$ cat src/rtl/sun_pll_ctrl.sv
// Power-up sequencer and frequency lock monitor for the SUN_PLL analog core.
// Counts synchronized FB_DIV8 edges over fixed reference windows and tracks lock/timeout.
module sun_pll_ctrl #(
  parameter int T_BIAS   = 64,
  parameter int T_KICK   = 8,
  parameter int WIN_LOG2 = 8,
  parameter int EXP_CNT  = 32,
  parameter int TOL      = 2,
  parameter int LOCK_CNT = 4,
  parameter int MAX_WIN  = 64
) (
  input  logic       CK_REF,
  input  logic       RST,
  input  logic       EN,
  input  logic       FB_DIV8,
  output logic       PWRUP_BIAS,
  output logic       PWRUP_1V8,
  output logic       KICK,
  output logic       LOCKED,
  output logic       FAIL,
  output logic [2:0] STATE,
  output logic [7:0] FB_COUNT
);

  typedef enum logic [2:0] {
    S_OFF  = 3'd0,
    S_BIAS = 3'd1,
    S_KICK = 3'd2,
    S_ACQ  = 3'd3,
    S_LOCK = 3'd4,
    S_FAIL = 3'd5
  } state_t;

  localparam int PH_W = $clog2((T_BIAS > T_KICK) ? T_BIAS : T_KICK) + 1;
  localparam int GC_W = $clog2(LOCK_CNT + 1);
  localparam int WC_W = $clog2(MAX_WIN + 1);

  localparam logic [PH_W-1:0]     BIAS_LAST = PH_W'(T_BIAS - 1);
  localparam logic [PH_W-1:0]     KICK_LAST = PH_W'(T_KICK - 1);
  localparam logic [GC_W-1:0]     GOOD_TGT  = GC_W'(LOCK_CNT);
  localparam logic [WC_W-1:0]     WIN_TGT   = WC_W'(MAX_WIN);
  localparam logic [WIN_LOG2-1:0] WIN_LAST  = '1;
  localparam logic signed [9:0]   EXP_S     = 10'(EXP_CNT);
  localparam logic signed [9:0]   TOL_S     = 10'(TOL);

  function automatic logic [7:0] sat_inc(input logic [7:0] c, input logic p);
    return (p && (c != 8'hFF)) ? c + 8'd1 : c;
  endfunction

  function automatic logic in_tol(input logic [7:0] c);
    logic signed [9:0] d;
    d = $signed({2'b00, c}) - EXP_S;
    return (d >= -TOL_S) && (d <= TOL_S);
  endfunction

  state_t              state, state_n;
  logic [PH_W-1:0]     ph_cnt, ph_n;
  logic [WIN_LOG2-1:0] wtmr, wtmr_n;
  logic [7:0]          ecnt, ecnt_n;
  logic [GC_W-1:0]     gcnt, gcnt_n;
  logic [WC_W-1:0]     wcnt, wcnt_n;
  logic [7:0]          fbc_n;
  logic                fb_p0, fb_p1, fb_p2;
  logic                pulse, win_end, good;
  logic [7:0]          cnt_final;

  // Stage p0/p1: two-flop synchronizer; p2: previous value for rising-edge detect
  assign pulse     = fb_p1 & ~fb_p2;
  assign win_end   = ((state == S_ACQ) || (state == S_LOCK)) && (wtmr == WIN_LAST);
  assign cnt_final = sat_inc(ecnt, pulse);
  assign good      = in_tol(cnt_final);

  always_comb begin
    state_n = state;
    ph_n    = ph_cnt + 1'b1;
    wtmr_n  = wtmr + 1'b1;
    ecnt_n  = cnt_final;
    gcnt_n  = gcnt;
    wcnt_n  = wcnt;
    fbc_n   = FB_COUNT;
    case (state)
      S_OFF: begin
        ph_n = '0;
        if (EN) state_n = S_BIAS;
      end
      S_BIAS: begin
        if (ph_cnt == BIAS_LAST) begin
          state_n = S_KICK;
          ph_n    = '0;
        end
      end
      S_KICK: begin
        if (ph_cnt == KICK_LAST) begin
          state_n = S_ACQ;
          wtmr_n  = '0;
          ecnt_n  = '0;
          gcnt_n  = '0;
          wcnt_n  = '0;
        end
      end
      S_ACQ: begin
        if (win_end) begin
          fbc_n  = cnt_final;
          ecnt_n = '0;
          gcnt_n = good ? gcnt + 1'b1 : '0;
          wcnt_n = wcnt + 1'b1;
          // Lock takes priority over timeout when both land on the same window
          if (good && ((gcnt + 1'b1) == GOOD_TGT)) state_n = S_LOCK;
          else if ((wcnt + 1'b1) == WIN_TGT)       state_n = S_FAIL;
        end
      end
      S_LOCK: begin
        if (win_end) begin
          fbc_n  = cnt_final;
          ecnt_n = '0;
          if (!good) begin
            state_n = S_ACQ;
            gcnt_n  = '0;
            wcnt_n  = '0;
          end
        end
      end
      S_FAIL: ;
      default: state_n = S_OFF;
    endcase
    if (!EN) state_n = S_OFF;
    if (state_n == S_OFF) fbc_n = '0;
  end

  // Stage boundary: state, counters and decoded outputs all register on the same edge
  always_ff @(posedge CK_REF) begin
    if (RST) begin
      state      <= S_OFF;
      ph_cnt     <= '0;
      wtmr       <= '0;
      ecnt       <= '0;
      gcnt       <= '0;
      wcnt       <= '0;
      fb_p0      <= 1'b0;
      fb_p1      <= 1'b0;
      fb_p2      <= 1'b0;
      PWRUP_BIAS <= 1'b0;
      PWRUP_1V8  <= 1'b0;
      KICK       <= 1'b0;
      LOCKED     <= 1'b0;
      FAIL       <= 1'b0;
      FB_COUNT   <= '0;
    end else begin
      state      <= state_n;
      ph_cnt     <= ph_n;
      wtmr       <= wtmr_n;
      ecnt       <= ecnt_n;
      gcnt       <= gcnt_n;
      wcnt       <= wcnt_n;
      fb_p0      <= FB_DIV8;
      fb_p1      <= fb_p0;
      fb_p2      <= fb_p1;
      PWRUP_BIAS <= state_n inside {S_BIAS, S_KICK, S_ACQ, S_LOCK, S_FAIL};
      PWRUP_1V8  <= state_n inside {S_KICK, S_ACQ, S_LOCK};
      KICK       <= (state_n == S_KICK);
      LOCKED     <= (state_n == S_LOCK);
      FAIL       <= (state_n == S_FAIL);
      FB_COUNT   <= fbc_n;
    end
  end

  assign STATE = state;

endmodule

$ cat config.mk
export PLATFORM = ihp-sg13g2
export DESIGN_NAME = sun_pll_ctrl
export DESIGN_NICKNAME = d
export VERILOG_FILES = /design/src/rtl/sun_pll_ctrl.sv
export SDC_FILE = /design/constraint.sdc
export NUM_CORES = 1
export LEC_CHECK = 0
export ABC_CLOCK_PERIOD_IN_PS = 2200
export BUFFER_PORTS_ARGS = -buffer_cell sg13g2_buf_1
export CAP_MARGIN = 10
export CORE_MARGIN = 24
export CORE_UTILIZATION = 40
export DETAILED_ROUTE_END_ITERATION = 6
export MAX_ROUTING_LAYER = Metal4
export SKIP_LAST_GASP = 1
export SLEW_MARGIN = 20
export SYNTH_ARGS = -nofsm -noshare
export SYNTH_HDL_FRONTEND = slang
export SYNTH_SLANG_ARGS = --single-unit
$ cat constraint.sdc
create_clock -name CK_REF -period 2.2 [get_ports CK_REF]
set_input_delay 0.22 -clock CK_REF [delete_from_list [all_inputs] [get_ports CK_REF]]
set_output_delay 0.22 -clock CK_REF [all_outputs]
set_load 0.01 [all_outputs]
==> impl_metrics.tcl <==
set metrics [dict create \
    port_buffers 19 \
    ios 20 \
    crit_top_cell "nor3_2" \
    drcViolationCount 0 \
    skew_ns 0.00389 \
    grtUsageTotal_pct 6.05 \
    n_tap_cell 0 \
    n_antenna_cell 0 \
    final-setup-viol-count 0 \
    syn_area_per_cell_um2 16.8 \
    setup_tns_ns 0 \
    gr-total-overflow 0 \
    slowest_stage "o21ai_1" \
    area_growth_pct 14.1 \
    grt_pass1_vias 2050 \
    p_leak_nw 392 \
    synth-xor-area-share_pct 5.20 \
    htreeDepth 3 \
    slowest_delay_ns 0.25 \
    fin_crit_sh_pct 90.5 \
    synth_most_common_cell "dfrbpq_1" \
    ys_warn_count 1 \
    finalWeightedCongestion 0.576 \
    vias 2038 \
    grt_max_degree 9 \
    worstHoldPathType "in2reg" \
    p_int_w 0.00145 \
    wl_um 7340 \
    min_period_ns 1.99 \
    cts_tree "done" \
    regToRegSetupSlack_ns 0.21 \
    cp-endpoint "FB_COUNT[5]" \
    antenna_left 0 \
    start_util_pct 41.4 \
    grt_pass1_wl_um 12100 \
    path_clk_slew_ns 0.05 \
    grt_antenna_before_repair 0 \
    dieHeight_um 157 \
    p_comb_share_pct 2.1 \
    synth-seq-area-share_pct 53.7 \
    status "finished, final reports clean" \
    synthTopCellsByArea "dfrbpq_1 (54%), nor2_1 (7.6%), a21oi_1 (4.4%)" \
    switching_power_w 0.000230 \
    synth_cells 282 \
    rows 28 \
    rsz0062_at_grt "false" \
    place_ws_ns 0.269 \
    worstPathArrival_ns 2.09 \
    ctsHoldBuffers 0 \
    p_seq_share_pct 76.7 \
    rr_endpoint "FB_COUNT[5]" \
    cp-start-kind "register" \
    crit_chain "nand3b_1 -> nor3_2 -> a22oi_1 -> o21ai_1 -> nand2b_2 -> a221oi_1 -> nor3_2 -> buf_1 -> nor4_1" \
    final_util_pct 47.2 \
    fillerInstances 704 \
    drt_iter0_drc 116 \
    swShare_pct 13.7 \
    drive_gt1_share_pct 4.61 \
    cts_sinks 52 \
    postPlaceCellArea_um2 5270 \
    core-area_um2 11500 \
    yosysTopAreaCell "dfrbpq_1" \
    design_area_um2 5420 \
    finalNetCount 371 \
    cap_violations 0 \
    ff_latch_area_um2 2550 \
    ys_top_cells_by_count "dfrbpq_1 (52), nor2_1 (50), a21oi_1 (23), o21ai_1 (19), nand2_1 (15)" \
    root_buffer "buf_4" \
    r2r_cells 9 \
    cts_setup_buffers 0 \
    fin_ws_ns 0.210 \
    synth_comb_area_leader "simple AND/OR/NAND/NOR gates" \
    fmaxAchievable_mhz 503 \
    die_x_um 157 \
    wire_per_inst_um 19.9 \
    criticalPathCategory "reg2reg" \
    tightest_slew_ns 0.265 \
    place_hpwl_um 5710 \
    synth_ff_type "dfrbpq_1" \
    p_per_area_nw_per_um2 310 \
    p_clk_share_pct 21.2 \
    multi_input_area_um2 2070 \
    die-area_um2 24600 \
    drv_fanout 0 \
    finalMaxSlewViolations 0 \
    ys_types 33 \
    muxShareOfSynthArea_pct 1.18 \
    crit_fanout 8 \
    cts_buffer_depth 2 \
    cts-resized-gates 0 \
    slew-limit-headroom_pct 89.4 \
    cts_made_buffers 9 \
    cp-end-kind "register" \
    worstReg2RegStart "ecnt[0]" \
    yosys.area_share.simple_pct 25.7 \
    netlist_area_um2 4750 \
    yosys.area.top_type_share_pct 53.7 \
    peakVddDrop_v 0.00261 \
    final_hold_viol_count 0 \
    drt_pass1_iterations 4 \
    synth-seq-cells 52 \
    synth_compound_area_share_pct 11.5 \
    vias_per_cell 5.52 \
    clock_latency_ns 0.24 \
    worstPathRequired_ns 2.30 \
    startpoint "ecnt[0]" \
]
==> routing by layer <==
metal / vias to the layer above / track usage (%) / share of wire, % / wire (um)
Metal2: 884 / 11.3 / 55 / 4030
Metal4: 0 / 0 / 1.7 / 123
Metal1: 1131 / - / - / -
Metal3: 23 / 6.68 / 43 / 3180
Metal5: - / - / 0 / 0
==> worst min-delay path by stage <==
stage                     startpoint    end  slack [ns]  cells past startpoint
after global routing         FB_DIV8  fb_p0         0.1                      2
after detailed placement       fb_p0  fb_p1        0.26                      1
after global placement         fb_p0  fb_p1        0.26                      1
final                        FB_DIV8  fb_p0        0.12                      2
after floorplan                fb_p0  fb_p1        0.25                      1
after CTS                    FB_DIV8  fb_p0        0.11                      2
==> cells in the final DEF, fill, tap and decap left out, drive strengths merged <==
cell and n:
o21ai 19, nand3b 5, buf 38, and3 4, nor2b 10, nand3 11
a22oi 2, or2 2, xnor2 8, dfrbpq 52, a221oi 2, and4 3
a21oi 24, tiehi 52, nor4 3, inv 15, nor3 14, nor2 50
and2 9, xor2 9, mux2 3, nand4 5, a21o 8, nand2b 5
or3 1, nand2 15
==> area by class of cell <==
type / instances / area share (%)
tie cells: 52 / 6.96
flip-flops and latches: 52 / 47.0
clock inverters: 4 / 0.402
inverters: 11 / 1.14
multi-input cells: 212 / 38.2
repair buffers: 29 / 3.88
clock buffers: 9 / 2.41
==> critical path, delay by kind of cell, from the launching register on <==
family,cells,cell delay (ns)
AND/OR/NAND/NOR,5,0.88
AO/OA/AOI/OAI,3,0.61
flip-flops,1,0.21
buffers and inverters,1,0.16
==> power groups by stage <==
stage | combinational, W | sequential [W] | clock, W
global placement | 0.0000352 | 0.00131 | 0
CTS | 0.0000352 | 0.00129 | 0.000373
floorplan | 0.0000263 | 0.00131 | 0
finish | 0.0000357 | 0.00129 | 0.000356
global route | 0.0000423 | 0.00129 | 0.000411
detailed placement | 0.0000351 | 0.00131 | 0
==> registers in the layout (all words and copies together) (netlist names) <==
name        count
FB_COUNT        8
PWRUP_1V8       1
gcnt            3
PWRUP_BIAS      1
wcnt            7
ecnt            8
FAIL            1
STATE           3
fb_p0           1
ph_cnt          7
fb_p2           1
fb_p1           1
KICK            1
LOCKED          1
wtmr            8
==> logic make-up (layout without fill, tap and decap cells) <==
logic type             after synthesis  count (layout)
flip-flops                          52              52
buffers and inverters               17              53
multiplexers                         3               3
XOR/XNOR                            17              17
AND/OR/NAND/NOR                    137             137
AO/OA/AOI/OAI                       55              55
other                                1              52
==> stage by stage <==
stage | hold WS [ns] | total power, W | instances
final | 0.124 | 0.00168 | 369
after global routing | 0.0998 | 0.00174 | 369
after CTS | 0.112 | 0.00170 | 369
after detailed placement | 0.256 | 0.00134 | 356
after global placement | 0.261 | 0.00134 | 356
after floorplan | 0.246 | 0.00133 | 333
Note: power is estimated with default switching activity, not from simulation.
